File: src/rtl/wshb_frame_reader_pkg.sv
// Shared types and constants for the Wishbone framebuffer reader.
// Pixel/FIFO entry types, FSM states and CTI encodings.
package wshb_frame_reader_pkg;

    typedef enum logic [1:0] {
        IDLE,
        WAIT,
        BURST
    } state_t;

    typedef logic [15:0] pixel_t;

    typedef struct packed {
        logic   sof;
        pixel_t data;
    } fifo_entry_t;

    localparam logic [2:0] CTI_CLASSIC = 3'b000;
    localparam logic [2:0] CTI_INCR    = 3'b010;
    localparam logic [2:0] CTI_EOB     = 3'b111;

    function automatic int unsigned npix(
        input int unsigned h,
        input int unsigned v
    );
        return h * v;
    endfunction

endpackage

File: src/rtl/wshb_frame_reader_if.sv
// Wishbone 16-bit master/slave bundle for the framebuffer reader.
// WSHB_FRAME_READER_CTI_EN adds registered-feedback cti/bte signals.
interface wshb_frame_reader_if #(
    parameter int ADDR_W = 32
);
    logic [ADDR_W-1:0] wb_adr_o;
    logic [15:0]       wb_dat_i;
    logic              wb_cyc_o;
    logic              wb_stb_o;
    logic              wb_we_o;
    logic [1:0]        wb_sel_o;
    logic              wb_ack_i;
`ifdef WSHB_FRAME_READER_CTI_EN
    logic [2:0]        wb_cti_o;
    logic [1:0]        wb_bte_o;

    modport master (
        output wb_adr_o, wb_cyc_o, wb_stb_o, wb_we_o, wb_sel_o,
        output wb_cti_o, wb_bte_o,
        input  wb_dat_i, wb_ack_i
    );
    modport slave (
        input  wb_adr_o, wb_cyc_o, wb_stb_o, wb_we_o, wb_sel_o,
        input  wb_cti_o, wb_bte_o,
        output wb_dat_i, wb_ack_i
    );
`else
    modport master (
        output wb_adr_o, wb_cyc_o, wb_stb_o, wb_we_o, wb_sel_o,
        input  wb_dat_i, wb_ack_i
    );
    modport slave (
        input  wb_adr_o, wb_cyc_o, wb_stb_o, wb_we_o, wb_sel_o,
        output wb_dat_i, wb_ack_i
    );
`endif
endinterface

File: src/rtl/wshb_frame_reader_pix_fifo.sv
// Single-clock show-ahead FIFO of tagged pixels.
// Head entry is read straight from the register array.
module pix_fifo
    import wshb_frame_reader_pkg::*;
#(
    parameter int DEPTH = 64
) (
    input  logic                     clk,
    input  logic                     reset_n,
    input  logic                     push,
    input  fifo_entry_t              wr_data,
    input  logic                     pop,
    output fifo_entry_t              rd_data,
    output logic [$clog2(DEPTH):0]   count,
    output logic                     full,
    output logic                     empty
);
    localparam int AW = $clog2(DEPTH);

    fifo_entry_t mem [DEPTH];
    logic [AW:0] wr_ptr;
    logic [AW:0] rd_ptr;
    logic        do_push;
    logic        do_pop;

    assign empty   = (wr_ptr == rd_ptr);
    assign full    = (wr_ptr[AW] != rd_ptr[AW]) &&
                     (wr_ptr[AW-1:0] == rd_ptr[AW-1:0]);
    assign count   = wr_ptr - rd_ptr;
    assign do_pop  = pop && !empty;
    // A full FIFO still accepts a write when the head leaves this cycle.
    assign do_push = push && (!full || do_pop);
    assign rd_data = mem[rd_ptr[AW-1:0]];

    always_ff @(posedge clk) begin
        if (do_push) begin
            mem[wr_ptr[AW-1:0]] <= wr_data;
        end
    end

    always_ff @(posedge clk or negedge reset_n) begin
        if (!reset_n) begin
            wr_ptr <= '0;
            rd_ptr <= '0;
        end else begin
            if (do_push) wr_ptr <= wr_ptr + 1'b1;
            if (do_pop)  rd_ptr <= rd_ptr + 1'b1;
        end
    end

endmodule

File: src/rtl/wshb_frame_reader.sv
// Wishbone burst reader streaming a framebuffer into a pixel stream.
// Define WSHB_FRAME_READER_CTI_EN to drive cti/bte burst tags.
module wshb_frame_reader
    import wshb_frame_reader_pkg::*;
#(
    parameter int HDISP      = 640,
    parameter int VDISP      = 480,
    parameter int BURST_LEN  = 16,
    parameter int FIFO_DEPTH = 64,
    parameter int ADDR_W     = 32
) (
    input  logic              clk,
    input  logic              reset_n,
    input  logic              enable,
    input  logic [ADDR_W-1:0] frame_base,
    wshb_frame_reader_if.master wb,
    output pixel_t            pix_data,
    output logic              pix_valid,
    input  logic              pix_ready,
    output logic              pix_sof,
    output logic              underflow
);
    localparam int unsigned NPIX = npix(HDISP, VDISP);
    localparam int CW = (NPIX > 1) ? $clog2(NPIX) : 1;
    localparam int BW = (BURST_LEN > 1) ? $clog2(BURST_LEN) : 1;
    localparam int FW = $clog2(FIFO_DEPTH) + 1;

    state_t            state;
    state_t            state_nxt;
    logic [CW-1:0]     pix_cnt;
    logic [ADDR_W-1:0] adr;
    logic [BW-1:0]     beat;
    logic              beat_ack;
    logic              last_beat;
    logic              last_pix;
    logic              room;
    logic [FW-1:0]     fifo_count;
    logic              fifo_full;
    logic              fifo_empty;
    fifo_entry_t       wr_entry;
    fifo_entry_t       head;

    assign beat_ack  = (state == BURST) && wb.wb_ack_i;
    assign last_beat = (beat == BW'(BURST_LEN - 1));
    assign last_pix  = (pix_cnt == CW'(NPIX - 1));
    assign room      = !fifo_full &&
                       ((FW'(FIFO_DEPTH) - fifo_count) >= FW'(BURST_LEN));

    always_comb begin
        state_nxt = state;
        unique case (state)
            IDLE:    if (enable) state_nxt = WAIT;
            WAIT: begin
                if (!enable)   state_nxt = IDLE;
                else if (room) state_nxt = BURST;
            end
            BURST:   if (beat_ack && last_beat) state_nxt = WAIT;
            default: state_nxt = IDLE;
        endcase
    end

    always_ff @(posedge clk or negedge reset_n) begin
        if (!reset_n) begin
            state     <= IDLE;
            pix_cnt   <= '0;
            adr       <= '0;
            beat      <= '0;
            underflow <= 1'b0;
        end else begin
            state <= state_nxt;
            if (state == IDLE && enable) begin
                adr     <= frame_base;
                pix_cnt <= '0;
            end
            if (beat_ack) begin
                beat <= last_beat ? '0 : beat + 1'b1;
                // Wrap may land mid-burst; the burst keeps going from the base.
                if (last_pix) begin
                    pix_cnt <= '0;
                    adr     <= frame_base;
                end else begin
                    pix_cnt <= pix_cnt + 1'b1;
                    adr     <= adr + ADDR_W'(2);
                end
            end
            if (state != IDLE && pix_ready && fifo_empty) begin
                underflow <= 1'b1;
            end
        end
    end

    assign wb.wb_adr_o = adr;
    assign wb.wb_cyc_o = (state == BURST);
    assign wb.wb_stb_o = (state == BURST);
    assign wb.wb_we_o  = 1'b0;
    assign wb.wb_sel_o = 2'b11;
`ifdef WSHB_FRAME_READER_CTI_EN
    assign wb.wb_cti_o = (state != BURST) ? CTI_CLASSIC :
                         last_beat        ? CTI_EOB : CTI_INCR;
    assign wb.wb_bte_o = 2'b00;
`endif

    assign wr_entry.sof  = (pix_cnt == '0);
    assign wr_entry.data = wb.wb_dat_i;

    pix_fifo #(
        .DEPTH (FIFO_DEPTH)
    ) u_fifo (
        .clk     (clk),
        .reset_n (reset_n),
        .push    (beat_ack),
        .wr_data (wr_entry),
        .pop     (pix_valid && pix_ready),
        .rd_data (head),
        .count   (fifo_count),
        .full    (fifo_full),
        .empty   (fifo_empty)
    );

    assign pix_valid = !fifo_empty;
    assign pix_data  = head.data;
    assign pix_sof   = head.sof && !fifo_empty;

endmodule
File: src/flat_wrapper.sv
// flat-port wrapper written by rule: the top's interface ports become plain ports
module wshb_frame_reader_flat import wshb_frame_reader_pkg::*;
#(
    parameter int HDISP      = 640,
    parameter int VDISP      = 480,
    parameter int BURST_LEN  = 16,
    parameter int FIFO_DEPTH = 64,
    parameter int ADDR_W     = 32
)
  (clk, reset_n, enable, frame_base, pix_data, pix_valid, pix_ready, pix_sof, underflow, wb_wb_adr_o, wb_wb_cyc_o, wb_wb_stb_o, wb_wb_we_o, wb_wb_sel_o, wb_wb_dat_i, wb_wb_ack_i);
  wshb_frame_reader_if #(.ADDR_W(ADDR_W)) wb_i ();
  input  logic clk;
  input  logic reset_n;
  input  logic enable;
  input  logic [ADDR_W-1:0] frame_base;
  output pixel_t pix_data;
  output logic pix_valid;
  input  logic pix_ready;
  output logic pix_sof;
  output logic underflow;
  output wire logic [$bits(wb_i.wb_adr_o)-1:0] wb_wb_adr_o;
  output wire logic [$bits(wb_i.wb_cyc_o)-1:0] wb_wb_cyc_o;
  output wire logic [$bits(wb_i.wb_stb_o)-1:0] wb_wb_stb_o;
  output wire logic [$bits(wb_i.wb_we_o)-1:0] wb_wb_we_o;
  output wire logic [$bits(wb_i.wb_sel_o)-1:0] wb_wb_sel_o;
  input wire logic [$bits(wb_i.wb_dat_i)-1:0] wb_wb_dat_i;
  input wire logic [$bits(wb_i.wb_ack_i)-1:0] wb_wb_ack_i;
  assign wb_wb_adr_o = wb_i.wb_adr_o;
  assign wb_wb_cyc_o = wb_i.wb_cyc_o;
  assign wb_wb_stb_o = wb_i.wb_stb_o;
  assign wb_wb_we_o = wb_i.wb_we_o;
  assign wb_wb_sel_o = wb_i.wb_sel_o;
  assign wb_i.wb_dat_i = wb_wb_dat_i;
  assign wb_i.wb_ack_i = wb_wb_ack_i;
  wshb_frame_reader #(.HDISP(HDISP), .VDISP(VDISP), .BURST_LEN(BURST_LEN), .FIFO_DEPTH(FIFO_DEPTH), .ADDR_W(ADDR_W)) u_core (.clk(clk), .reset_n(reset_n), .enable(enable), .frame_base(frame_base), .wb(wb_i), .pix_data(pix_data), .pix_valid(pix_valid), .pix_ready(pix_ready), .pix_sof(pix_sof), .underflow(underflow));
endmodule
File: config.mk
export PLATFORM = asap7
export DESIGN_NAME = wshb_frame_reader_flat
export DESIGN_NICKNAME = d
export VERILOG_FILES = /design/src/rtl/wshb_frame_reader_pkg.sv /design/src/rtl/wshb_frame_reader_if.sv /design/src/rtl/wshb_frame_reader_pix_fifo.sv /design/src/rtl/wshb_frame_reader.sv /design/src/flat_wrapper.sv
export SDC_FILE = /design/constraint.sdc
export NUM_CORES = 1
export LEC_CHECK = 0
export ABC_AREA = 0
export ABC_CLOCK_PERIOD_IN_PS = 430
export BUFFER_PORTS_ARGS = -buffer_cell BUFx2_ASAP7_75t_R
export CORE_MARGIN = 3
export CORE_UTILIZATION = 54
export CORNER = BC
export CTS_BUF_LIST = BUFx8_ASAP7_75t_R
export CTS_CLUSTER_SIZE = 40
export DETAILED_ROUTE_END_ITERATION = 10
export HOLD_SLACK_MARGIN = 6.0
export PLACE_DENSITY_LB_ADDON = 0.3
export SETUP_SLACK_MARGIN = 5.0
export SLEW_MARGIN = 20
export SYNTH_ARGS = -nofsm -noshare
export SYNTH_HDL_FRONTEND = slang
export SYNTH_HIERARCHICAL = 1
export SYNTH_MINIMUM_KEEP_SIZE = 0
export SYNTH_SLANG_ARGS = --single-unit
export TNS_END_PERCENT = 30
File: constraint.sdc
# times in ps, capacitances in fF
create_clock -name clk -period 430 [get_ports clk]
set_clock_uncertainty 15 [all_clocks]
set_input_delay 43 -clock clk [delete_from_list [all_inputs] [get_ports clk]]
set_output_delay 43 -clock clk [all_outputs]
set_load 1 [all_outputs]
Yosys cells after proc, flatten, opt, wreduce, memory -nomap -nowiden

Memory sizes are Yosys's and may differ from the RTL's.
Cells that the tools add are included.

Memory bits (read-only): 0
Word-level logic and storage cells: 59
Register bits: 72
Memories: 1
Output and inout bits: 56
Bits in latches: 0
Memory bits (writable): 1088
Bits of input ports: 53

Memory list:

| memory            | words | bits a word | rd ports | clocked after Yosys merged registers in | wr ports | line                             | source |
|---|---|---|---|---|---|---|---|
| u_core.u_fifo.mem | 64    | 17          | 1        | 0                                       | 1        | wshb_frame_reader_pix_fifo.sv:20 | `fifo_entry_t mem [DEPTH];` |

Magnitude comparators: 1
Div/mod/pow operators: 0
Equality and inequality tests: 10
Reduce and logical (&&, ||, !) cells: 19
Muxes and demuxes: 14
Shift-type cells: 0
Bitwise operators: 0
$add $sub $neg: 7
Multiply operators: 0

Operator list:

| operator                                            | number |
|---|---|
| two-way mux 32 bit                                  | 3 |
| two-way mux 19 bit                                  | 3 |
| adder 32 x 2 -> 32 bit, second input constant       | 1 |
| adder 19 x 1 -> 19 bit, second input constant       | 1 |
| == test 19 bit, second input constant               | 1 |
| zero test 19 bit                                    | 1 |
| adder 7 x 1 -> 7 bit, second input constant         | 2 |
| logical AND 1 bit                                   | 11 |
| two-way mux 2 bit                                   | 4 |
| == test 7 bit                                       | 1 |
| >= comparator 7 x 5 -> 1 bit, second input constant | 1 |
| subtractor 7 bit                                    | 1 |
| subtractor 7 bit, first input constant              | 1 |
| == test 6 bit                                       | 1 |
| case mux 2 bit (3 select lines)                     | 1 |
| adder 4 x 1 -> 4 bit, second input constant         | 1 |
| == test 4 bit, second input constant                | 1 |
| two-way mux 4 bit                                   | 1 |
| nonzero test 2 bit                                  | 2 |
| != test 3 x 2 -> 1 bit, second input constant       | 1 |
| AND reduction 3 bit                                 | 1 |
| == test 2 x 1 -> 1 bit, second input constant       | 1 |
| == test 2 bit, second input constant                | 1 |
| zero test 1 bit                                     | 2 |
| other kinds (6)                                     | 7 |

Depth between registers and ports, before layout

Gate-level depths: netlist of run 1.

Depth in word-level cells: 8
Mapped depth: 17
Depth with buffers taken out: 13

Modules after synthesis

The synthesis of run 1 kept the hierarchy.

Modules (own cells, without submodules):

| module            | cells an instance | sequential area each (sq um) | area an instance (sq um) | times used |
|---|---|---|---|---|
| pix_fifo          | 5764              | 322.568                      | 741.276                  | 1 |
| wshb_frame_reader | 382               | 21.987                       | 52.605                   | 1 |

Least setup slack after synthesis of run 1

OpenSTA, ideal clock, no wires.

Kind: reg2reg
Start point: register u_core.u_fifo.rd_ptr[0]
End point: register u_core.state[0]
Cell stages (with the launch flop): 18
Path buffers: 4
Library setup time: 14.9 ps
Required time: 400.1 ps
Arrival: 372.4 ps
Slack: 27.7 ps
Period minus slack after synthesis: 402.3 ps
Cell sequence: DFFASRHQNx1 > INVx1 > BUFx3 > BUFx2 > BUFx2 > BUFx2 > AND2x2 > FAx1 > MAJx2 > MAJx2 > MAJx2 > MAJx2 > XNOR2x2 > INVx1 > OR4x1 > INVx1 > OR4x1 > AO32x1

Word-level cells in the longest chain between the ends: 6
Elaborated cells on any way between the ends: 9
Those cells by class: add/sub (2); order compare (1); eq/ne (2); reduce/logical (4)

Ends and longest elaborated chain:

| what                             | line                             | source |
|---|---|---|
| start, declared                  | wshb_frame_reader_pix_fifo.sv:22 | `logic [AW:0] rd_ptr;` |
| start signal, assigned           | wshb_frame_reader_pix_fifo.sv:47 | `if (do_pop) rd_ptr <= rd_ptr + 1'b1;` |
| subtractor 7 bit                 | wshb_frame_reader_pix_fifo.sv:29 | `assign count = wr_ptr - rd_ptr;` |
| via u_core.fifo_count[6]         | wshb_frame_reader.sv:37          | `logic [FW-1:0] fifo_count;` |
| subtractor 7 bit                 | wshb_frame_reader.sv:47          | `((FW'(FIFO_DEPTH) - fifo_count) >= FW'(BURST_LEN));` |
| >= comparator 7 x 5 -> 1 bit     | wshb_frame_reader.sv:47          |  |
| logical AND 1 bit                | wshb_frame_reader.sv:46          | `assign room = !fifo_full &&` |
| != test 3 x 2 -> 1 bit (no line) | n/a                              |  |
| AND reduction 3 bit (no line)    | n/a                              |  |
| end signal, assigned             | wshb_frame_reader.sv:70          | `state <= state_nxt;` |
| end, declared                    | wshb_frame_reader.sv:28          | `state_t state;` |

The timed path passes the listed nets, and every way through them passes these cells.
A chain may end at the register's enable or synchronous reset.

Worst setup path in the final report of run 1

Start point: register u_core.u_fifo.rd_ptr[0]
End point: output port pix_data[8]

Word-level cells in the longest chain between the ends: 1

Ends and longest elaborated chain:

| what                      | line               | source |
|---|---|---|
| memory read (64 x 17 bit) | n/a                |  |
| end, declared             | flat_wrapper.sv:16 | `output pixel_t pix_data;` |

No other way between the ends.

==> flow_metrics.py, run 1 <==
metrics = {
    "run_status": {
        "status": "finished with violations",
        "failed_checks": "negative setup slack",
    },
    "logic_synthesis": {
        "synth.yosys.seq_area_share_pct": 43.4,
        "async_flop_share_pct": 6.21,
        "synth_top_flop_cell": "DFFHQNx1",
        "synthCells": 6146,
        "yosysUniqueCellTypes": 51,
        "synth-seq-cells": 1160,
        "synth_area_um2": 794,
        "synth.avg_cell_area_um2": 0.129,
        "yosys_warnings": 34,
    },
    "placement": {
        "gp_congestion": 0.597,
        "dp_hpwl_um": 11800,
        "dp_slack_ps": 43.7,
        "port_buffers": 105,
    },
    "setup_path": {
        "end_kind": "output port",
        "path_class": "register to output port",
        "worst-r2r-setup-slack_ps": 24,
        "cp_data_required_time_ps": 372,
        "crit_fanout": 31,
        "startpoint_type": "register",
        "crit_arrival_ps": 389,
    },
    "die": {
        "die_x_um": 44.3,
        "dieArea_mm2": 0.00197,
        "core_area_mm2": 0.00146,
        "io_pins": 109,
        "start_util_pct": 54.5,
        "rows": 141,
        "die_h_um": 44.3,
    },
    "drt": {
        "dr_wl_m3_um": 9560,
        "m4_length_um": 2640,
        "vias": 56398,
        "drtIter0Drc": 1739,
        "avgViaCountPerCell": 8.38,
        "antenna_left": 0,
        "wirelength_um": 20100,
        "drt-pass1-iter-count": 5,
        "drc": 0,
        "wl_m2_um": 7430,
        "wl_per_cell_um": 2.99,
    },
    "clock_tree": {
        "ctsHtreeMaxLevel": 4,
        "numCtsBuffers": 137,
        "clock-root-buffer": "BUFx8",
        "clk_pin_slew_ps": 12,
        "cts_buffer_depth": 3,
        "cts_tree": "done",
        "numClockSinks": 1160,
        "clk_latency_ps": 80,
    },
    "global_route": {
        "grt_first_pass_wirelength_um": 28900,
        "grt_max_degree": 82,
        "grt_util_all_layers_pct": 11.7,
        "grt_remaining_overflow": 0,
        "grt_pass1_vias": 48576,
    },
    "timing": {
        "setup_ws_ps": -16.7,
        "hold-worst-slack_ps": 16.8,
        "worst_pin_slew_ps": 241,
        "hold_violations": 0,
        "rsz0062_at_grt": "yes",
        "setup_tns_ps": -98.4,
        "slew_headroom_pct": 24.7,
        "timing.fmax_mhz": 2240,
        "slew_viol_final": 0,
        "setup_viol_count_final": 14,
        "finalCritPeriodShare_pct": 104,
        "finalCriticalPeriod_ps": 447,
    },
    "power": {
        "total_power_mw": 16.6,
        "ir_drop_v": 0.00933,
        "p_leak_nw": 553,
        "power_density_mw_per_mm2": 19600,
    },
    "cells_and_area": {
        "drive_gt1_share_pct": 25.8,
        "synthToLayoutAreaGrowth_pct": 6.25,
        "layout.nets": 6338,
        "fill_cells": 7135,
        "diodes": 0,
    },
    "hold_path": {
        "worstHoldPathType": "input pin to register",
    },
    "job": {
        "cap_violations": 0,
    },
}
==> cells in the mapped netlist (6+ instances only) <==
cell type / count / area share (%)
AND2x2: 348 / 3.8
AND3x1: 107 / 1.2
AND4x1: 16 / 0.21
AND5x1: 10 / 0.15
AO21x1: 1361 / 15
AO221x1: 74 / 1.4
AO222x2: 28 / 0.62
AO22x1: 47 / 0.78
AO32x1: 9 / 0.13
AOI211x1: 6 / 0.13
AOI21x1: 10 / 0.15
AOI22x1: 9 / 0.17
BUFx2: 404 / 3.7
BUFx3: 133 / 1.5
BUFx4f: 38 / 0.56
BUFx6f: 35 / 0.64
DFFASRHQNx1: 72 / 3.4
DFFHQNx1: 1088 / 40
INVx1: 292 / 1.6
NAND2x1: 357 / 3.9
NOR2x1: 952 / 10
OA211x2: 242 / 3.6
OA21x2: 191 / 2.5
OA33x2: 6 / 0.11
OAI21x1: 46 / 0.68
OR2x2: 50 / 0.55
OR3x1: 74 / 0.82
OR4x1: 51 / 0.66
OR5x1: 19 / 0.28
XNOR2x2: 20 / 0.40
==> layout by cell type (no fill, tap or decap), drive strengths merged, types with 10 or more instances in the layout <==
master        n
AND2        350
AND3        108
AND4         18
AND5         11
AO21       1361
AO22         47
AO221        74
AO222        28
AOI21        10
BUF         698
DFFASRHQN    72
DFFHQN     1088
INV         363
NAND2       361
NOR2        953
OA21        191
OA211       242
OAI21        46
OR2          50
OR3          74
OR4          51
OR5          19
TIEHI        74
XNOR2        24
==> logic make-up (layout without fill, tap and decap cells) <==
| logic type | after synthesis | after routing | share of synthesized area, % |
|---|---|---|---|
| other | 3 | 75 | 0.0165 |
| AO/OA/AOI/OAI | 2043 | 2043 | 25.4 |
| XOR/XNOR | 27 | 27 | 0.553 |
| buffers and inverters | 905 | 1061 | 8.01 |
| flip-flops | 1160 | 1160 | 43.4 |
| adder cells (fa/ha/maj) | 7 | 7 | 0.143 |
| AND/OR/NAND/NOR | 2001 | 2002 | 22.5 |
==> worst paths after layout <==
check	cells after the start	endpoint	start
max in group asynchronous	7	u_core/u_fifo/wr_ptr[1]$_DFFE_PN0P_	reset_n
min in group asynchronous	7	u_core/beat[3]$_DFFE_PN0P_	reset_n
worst min register to register	1	u_core/u_fifo/mem[7][5]$_DFFE_PP_	u_core/u_fifo/mem[7][5]$_DFFE_PP_
worst max register to register	14	u_core/u_fifo/mem[23][0]$_DFFE_PP_	u_core/u_fifo/rd_ptr[1]$_DFFE_PN0P_
worst max-delay path	12	pix_data[8]	u_core/u_fifo/rd_ptr[0]$_DFFE_PN0P_
worst min-delay path	3	u_core/u_fifo/mem[40][9]$_DFFE_PP_	wb_wb_dat_i[9]
==> state kept, by name, indices dropped and copies added, names as in the netlist <==
signal,cells
u_core/u_fifo/wr_ptr,7
u_core/u_fifo/rd_ptr,7
u_core/beat,4
u_core/u_fifo/mem,1088
u_core/underflow,1
u_core/wb.wb_adr_o,32
u_core/pix_cnt,19
u_core/state,2
==> worst max-delay path, stage by stage (launching register included) <==
cell and delay [ps]:
DFFASRHQNx1 45, BUFx6f 19, BUFx6f 14, BUFx12f 14
BUFx16f 23, AND2x4 25, AO21x1 15, AO222x2 30
AO21x1 17, AO21x1 19, AOI21x1 19, AO221x1 23
BUFx3 15
==> power by group <==
group / switching, mW / internal, mW / total, mW
Sequential: 0.665 / 5.64 / 6.30
Clock: 1.50 / 1.76 / 3.25
Combinational: 3.56 / 3.45 / 7.01
Total: 5.72 / 10.8 / 16.6
==> what timing repair did <==
item	in CTS	in global routing
hold endpoints to repair	148	6
gates resized for setup	114	27
pin swaps	15	25
setup buffers	29	8
cloned	12	6
hold buffers	180	2
endpoints found under the setup margin	17	17
==> metrics by stage <==
stage | instances | utilization, % | area, um^2
after global placement | 6258 | 53.9 | 785
after global routing | 6728 | 57.9 | 843
after detailed placement | 6258 | 53.9 | 785
after floorplan | 6218 | - | 797
final | 6728 | 57.9 | 843
after CTS | 6711 | 57.6 | 840
==> final cells by class <==
| class | count | area [um^2] | area share (%) |
|---|---|---|---|
| multi-input combinational | 4079 | 387 | 45.9 |
| timing repair buffer | 534 | 53.0 | 6.28 |
| tap | 353 | 10.3 | 1.22 |
| sequential | 1160 | 345 | 40.8 |
| tie | 75 | 3.28 | 0.389 |
| clock buffer | 164 | 28.7 | 3.40 |
| inverter | 295 | 13.1 | 1.55 |
| clock inverter | 68 | 3.47 | 0.411 |
==> layer usage <==
metal	track usage, %	share of wire [%]	up-vias
M7	0	0	-
M6	0	0.010	2
M5	1.99	2.2	4
M4	3.16	13	369
M3	23.6	48	4241
M2	28.0	37	30921
M1	-	-	20861
Note: power is estimated with default switching activity, not from simulation.
==> run 2, diff against run 1 <==
==> constraint.sdc (replaced) <==
# times in ps, capacitances in fF
create_clock -name clk -period 430 [get_ports clk]
set_clock_uncertainty 15 [all_clocks]
set_input_delay 129 -clock clk [delete_from_list [all_inputs] [get_ports clk]]
set_output_delay 129 -clock clk [all_outputs]
set_load 1 [all_outputs]
==> flow_metrics.py, run 2 (same netlist as run 1, synthesis figures left out) <==
metrics = {
    "run_status": {
        "status": "finished with violations",
        "failed_checks": "negative setup slack",
    },
    "timing": {
        "finalCritPeriodShare_pct": 122,
        "hold-worst-slack_ps": 22.3,
        "slew_headroom_pct": 36.0,
        "hold_violations": 0,
        "setup_ws_ps": -93.4,
        "worst_pin_slew_ps": 205,
        "slew_viol_final": 0,
        "finalCriticalPeriod_ps": 523,
        "setup_viol_count_final": 18,
        "timing.fmax_mhz": 1910,
        "rsz0062_at_grt": "yes",
    },
    "placement": {
        "place_area_um2": 798,
        "gp_congestion": 0.609,
        "port_buffers": 105,
        "dp_hpwl_um": 12800,
        "dp_slack_ps": 2.52,
    },
    "cells_and_area": {
        "final_cell_mix": "AO21x1, DFFHQNx1, NOR2x1, NAND2x1, INVx1",
        "diodes": 0,
        "drive_gt1_share_pct": 24.8,
        "postLayoutCoreUtil_pct": 57.7,
        "fin_area_um2": 842,
        "synthToLayoutAreaGrowth_pct": 6.01,
        "layout.nets": 6247,
        "final_common_cell": "AO21x1",
        "largest_register_ffs": 1088,
    },
    "drt": {
        "antenna_left": 0,
        "wirelength_um": 19700,
        "vias": 55067,
        "m4_length_um": 2530,
        "wl_per_cell_um": 2.96,
        "wl_m2_um": 7390,
        "drc": 0,
        "dr_wl_m3_um": 9310,
        "drt-pass1-iter-count": 5,
        "avgViaCountPerCell": 8.28,
        "drtIter0Drc": 1460,
    },
    "job": {
        "cap_violations": 0,
    },
    "die": {
        "die_h_um": 44.3,
        "start_util_pct": 54.5,
        "io_pins": 109,
        "rows": 141,
        "core_area_mm2": 0.00146,
        "dieArea_mm2": 0.00197,
        "die_x_um": 44.3,
    },
    "clock_tree": {
        "clock-root-buffer": "BUFx8",
        "cts_tree": "done",
        "cts_buffer_depth": 3,
        "numClockSinks": 1160,
        "clk_pin_slew_ps": 11,
        "ctsHtreeMaxLevel": 4,
        "numCtsBuffers": 137,
        "clk_latency_ps": 82,
    },
    "hold_path": {
        "min_to": "u_core/u_fifo/mem[7][5]$_DFFE_PP_",
        "worstHoldPathType": "register to register",
        "hp-start": "u_core/u_fifo/mem[7][5]$_DFFE_PP_",
        "hold_depth": 1,
    },
    "global_route": {
        "grt_max_degree": 54,
        "grt_remaining_overflow": 0,
        "grt_first_pass_wirelength_um": 28500,
        "grt_util_all_layers_pct": 11.5,
        "grt_pass1_vias": 47528,
    },
    "power": {
        "ir_drop_v": 0.00967,
        "p_leak_nw": 557,
        "power_density_mw_per_mm2": 19700,
    },
    "setup_path": {
        "worst-r2r-setup-slack_ps": 7,
        "startpoint_type": "register",
        "timing.rr.end": "u_core/u_fifo/mem[12][5]$_DFFE_PP_",
        "worstRegToRegCells": 16,
        "cp_data_required_time_ps": 286,
        "critical_path.reg2reg.startpoint": "u_core/u_fifo/rd_ptr[0]$_DFFE_PN0P_",
        "path_class": "register to output port",
        "crit_arrival_ps": 379,
        "crit_fanout": 53,
        "end_kind": "output port",
    },
}
[run 2: cell types whose count changed in the layout (fill, tap and decap cells not counted), moves of 5 or more]
cell	previous run	this run
INVx4	1	7
BUFx12f	17	30
BUFx2	281	95
BUFx3	152	199
BUFx16f	11	1
BUFx6f	51	103
BUFx4f	7	12
[run 2: repair_timing]
| item | in CTS | in global routing |
|---|---|---|
| resized for setup | 57 | 65 |
| hold buffers | 0 | 0 |
| pin swaps | 3 | 27 |
| gates cloned | 7 | 6 |
| setup buffers | 9 | 15 |
| endpoints found under the setup margin | 18 | 18 |
[run 2: per-stage QoR]
stage / power, mW / cells / TNS, ps
after floorplan: 11.6 / 6218 / 0
after global placement: 12.9 / 6369 / 0
after detailed placement: 12.9 / 6369 / 0
after CTS: 16.4 / 6633 / -1324
after global routing: 17.0 / 6653 / -1560
final: 16.6 / 6653 / -1358
[run 2: routing by layer]
layer	GRT usage, %	vias to the layer above	part of all wire, %
M7	0	-	0
M1	-	20696	-
M6	0.0926	0	0.086
M4	3.25	331	13
M2	27.8	30275	38
M3	23.0	3761	47
M5	1.91	4	2.2
[run 2: how the worst max path moves through the flow]
| stage | startpoint | end | slack, ps | cells past startpoint |
|---|---|---|---|---|
| after floorplan | u_core/u_fifo/rd_ptr[0]$_DFFE_PN0P_ | u_core/state[0]$_DFFE_PN0P_ | 28 | 17 |
| after global placement | u_core/u_fifo/rd_ptr[0]$_DFFE_PN0P_ | pix_data[13] | 3 | 11 |
| after detailed placement | u_core/u_fifo/rd_ptr[1]$_DFFE_PN0P_ | pix_data[13] | 3 | 10 |
| after CTS | u_core/u_fifo/rd_ptr[0]$_DFFE_PN0P_ | pix_data[13] | -82 | 11 |
| after global routing | u_core/u_fifo/rd_ptr[0]$_DFFE_PN0P_ | pix_data[13] | -96 | 11 |
| final | u_core/u_fifo/rd_ptr[0]$_DFFE_PN0P_ | pix_data[13] | -93 | 10 |
[run 2: critical path, stage by stage (launching register included)]
cell and delay [ps]:
DFFASRHQNx1 49, BUFx6f 20, BUFx10 24, AND2x4 32
AO21x1 15, AO22x1 18, AO221x1 27, OA21x2 22
AOI21x1 14, AO221x1 24, BUFx3 16
[run 2: where the power goes]
group	internal, mW	leakage [nW]	switching (mW)
Sequential	5.64	148	0.674
Clock	1.82	28.0	1.53
Combinational	3.46	382	3.49
[run 2: cell type report]
cell class	count	area [um^2]
Fill cell	7175	616
Multi-Input combinational cell	4078	387
Sequential cell	1160	345
Timing Repair Buffer	443	49.4
Clock buffer	169	29.6
Inverter	295	13.1
Tap cell	353	10.3
Clock inverter	79	4.34
Tie cell	75	3.28
Timing Repair inverter	1	0.0875
==> run 3, diff against run 2 <==
- SYNTH_HIERARCHICAL: 1 -> not set
- SYNTH_MINIMUM_KEEP_SIZE: 0 -> not set
==> flow_metrics.py, run 3 <==
metrics = {
    "drt": {
        "avgViaCountPerCell": 8.85,
        "wl_per_cell_um": 3.22,
        "wirelength_um": 23100,
        "vias": 63467,
        "antenna_left": 0,
        "drc": 0,
        "drtIter0Drc": 1779,
        "drt-pass1-iter-count": 5,
    },
    "logic_synthesis": {
        "synth.avg_cell_area_um2": 0.122,
        "yosysTopAreaCell": "DFFHQNx1",
        "synth_commonest_cells": "DFFHQNx1, NAND2x1, INVx1",
        "yosysUniqueCellTypes": 47,
        "synth.yosys.seq_area_share_pct": 41.7,
        "synth_area_um2": 826,
        "synth_top_flop_cell": "DFFHQNx1",
        "yosys_warnings": 1,
        "yosysMostFrequentCell": "DFFHQNx1",
        "yosysTopAreaCellShare_pct": 38.4,
        "synth-seq-cells": 1160,
        "synthCells": 6754,
        "async_flop_share_pct": 6.21,
        "synthTopCellsByArea": "DFFHQNx1, NAND2x1, AO21x1",
    },
    "clock_tree": {
        "ctsHtreeMaxLevel": 4,
        "clk_pin_slew_ps": 12,
        "cts_buffer_depth": 3,
        "clock-root-buffer": "BUFx8",
        "clk_latency_ps": 83,
        "numClockSinks": 1160,
        "cts_tree": "done",
        "numCtsBuffers": 137,
    },
    "die": {
        "die_x_um": 45.1,
        "io_pins": 109,
        "die_h_um": 45.1,
        "dieArea_mm2": 0.00203,
        "rows": 143,
        "start_util_pct": 54.8,
        "core_area_mm2": 0.00151,
    },
    "cells_and_area": {
        "drive_gt1_share_pct": 25.8,
        "final_common_cell": "DFFHQNx1",
        "layout.nets": 6768,
        "final_cell_mix": "DFFHQNx1, INVx1, NAND2x1, AO21x1, AND3x1",
        "fill_cells": 7704,
        "largest_register_ffs": 1088,
        "synthToLayoutAreaGrowth_pct": 5.01,
        "diodes": 0,
        "postLayoutCoreUtil_pct": 57.5,
    },
    "hold_path": {
        "min_to": "u_core.u_fifo.mem[14][16]$_DFFE_PP_",
        "worstHoldPathType": "register to register",
        "hold_depth": 1,
        "hp-start": "u_core.u_fifo.mem[14][16]$_DFFE_PP_",
    },
    "setup_path": {
        "max_stage_delay_ps": 46,
        "crit_fanout": 31,
        "crit_chain": "BUFx6f, BUFx4f, BUFx10, OA211x2, OR3x1, AND3x1, OA33x2, AND2x2, BUFx2",
        "timing.rr.end": "u_core.u_fifo.mem[5][11]$_DFFE_PP_",
        "critical_path.reg2reg.startpoint": "u_core.u_fifo.rd_ptr[1]$_DFFE_PN0P_",
        "worstRegToRegCells": 10,
        "cp_data_required_time_ps": 286,
        "crit_slowest_cell": "DFFASRHQNx1",
        "worst-r2r-setup-slack_ps": 8,
        "end_kind": "output port",
        "startpoint_type": "register",
        "path_class": "register to output port",
        "crit_arrival_ps": 376,
    },
    "timing": {
        "hold-worst-slack_ps": 20.8,
        "slew_headroom_pct": 43.8,
        "finalCriticalPeriod_ps": 520,
        "hold_violations": 0,
        "finalCritPeriodShare_pct": 121,
        "timing.fmax_mhz": 1920,
        "worst_pin_slew_ps": 180,
        "setup_viol_count_final": 18,
        "rsz0062_at_grt": "yes",
        "setup_ws_ps": -90.0,
        "slew_viol_final": 0,
    },
    "run_status": {
        "failed_checks": "negative setup slack",
        "status": "finished with violations",
    },
    "global_route": {
        "grt_util_all_layers_pct": 12.9,
        "grt_max_degree": 65,
        "grt_remaining_overflow": 0,
        "grt_pass1_vias": 53357,
        "grt_first_pass_wirelength_um": 32800,
    },
    "power": {
        "ir_drop_v": 0.00712,
        "power_density_mw_per_mm2": 19300,
        "p_leak_nw": 591,
    },
    "placement": {
        "gp_congestion": 0.625,
        "port_buffers": 105,
        "dp_hpwl_um": 15100,
    },
    "job": {
        "cap_violations": 0,
    },
}
==> run 3: cell count changes after synthesis, moves of 266 or more <==
cell and delta:
NOR2x1 -914, AND3x1 +624, AO21x1 -570, INVx1 +514
NAND2x1 +456, OR3x1 +304, OA211x2 +266
==> run 3: how the worst max path moves through the flow <==
stage                         to  slack, ps  cells past startpoint                           startpoint
floorplan            pix_data[0]         44                      9  u_core.u_fifo.rd_ptr[1]$_DFFE_PN0P_
global placement    pix_data[12]          7                      8  u_core.u_fifo.rd_ptr[1]$_DFFE_PN0P_
detailed placement  pix_data[12]          7                      8  u_core.u_fifo.rd_ptr[1]$_DFFE_PN0P_
CTS                  pix_data[2]        -83                     11  u_core.u_fifo.rd_ptr[0]$_DFFE_PN0P_
global route        pix_data[12]        -89                     10  u_core.u_fifo.rd_ptr[0]$_DFFE_PN0P_
finish              pix_data[10]        -90                      9  u_core.u_fifo.rd_ptr[1]$_DFFE_PN0P_
==> run 3: through the flow <==
stage | instance area [um^2] | instances | setup TNS (ps) | power, mW | setup WS (ps)
finish | 867 | 7170 | -1362 | 16.7 | -90.0
detailed placement | 829 | 6912 | 0 | 13.2 | 7.38
floorplan | 829 | 6827 | 0 | 11.8 | 43.7
global route | 867 | 7170 | -1483 | 17.1 | -89.4
global placement | 829 | 6912 | 0 | 13.2 | 6.77
CTS | 863 | 7149 | -1353 | 16.5 | -82.8
==> run 3: layout make-up <==
type	count	area (um^2)	share of cell area, %
well taps	358	10.4	1.20
clock buffers	173	30.3	3.49
repair buffers	418	44.4	5.12
flip-flops and latches	1160	345	39.7
tie cells	75	3.28	0.378
inverters	806	35.4	4.08
multi-input cells	4117	396	45.6
clock inverters	63	3.11	0.358
==> run 3: worst max-delay path: cells and delay by family (launching register included) <==
family          cells  cell delay [ps]
compound gates      2               76
buf+inv             4               80
simple gates        3               65
flops               1               46
==> run 3: power by group <==
part           switching (mW)  internal (mW)  total [mW]
clock                    1.51           1.85        3.36
combinational            3.95           3.42        7.37
sequential              0.513           5.50        6.01
==> run 3: cells by family (layout without fill, tap and decap cells) <==
group	after synthesis	after routing	synth area share [%]
and+or+nand+nor	2159	2159	23.3
other	2	75	0.0106
AOI/OAI and AO/OA	1933	1933	24.0
buffers and inverters	1475	1460	10.4
xor gates and xnor gates	25	25	0.487
DFF	1160	1160	41.7
==> run 3: per-layer routing <==
metal / global-route usage [%] / share of wire, % / wire length [um] / up-vias
M1: - / - / - / 22628
M2: 29.9 / 33 / 7710 / 34603
M3: 25.5 / 47 / 10900 / 5682
M4: 4.28 / 16 / 3650 / 532
M5: 2.98 / 3.4 / 774 / 22
M6: 0.131 / 0.16 / 37 / 0
M7: 0 / 0 / 0 / -
==> run 3: what timing repair did <==
item,in CTS,in global routing
setup endpoints to repair,18,122
pin swaps,1,21
setup buffers,1,14
gates cloned,0,6
hold buffers,0,0
gates resized for setup,22,41
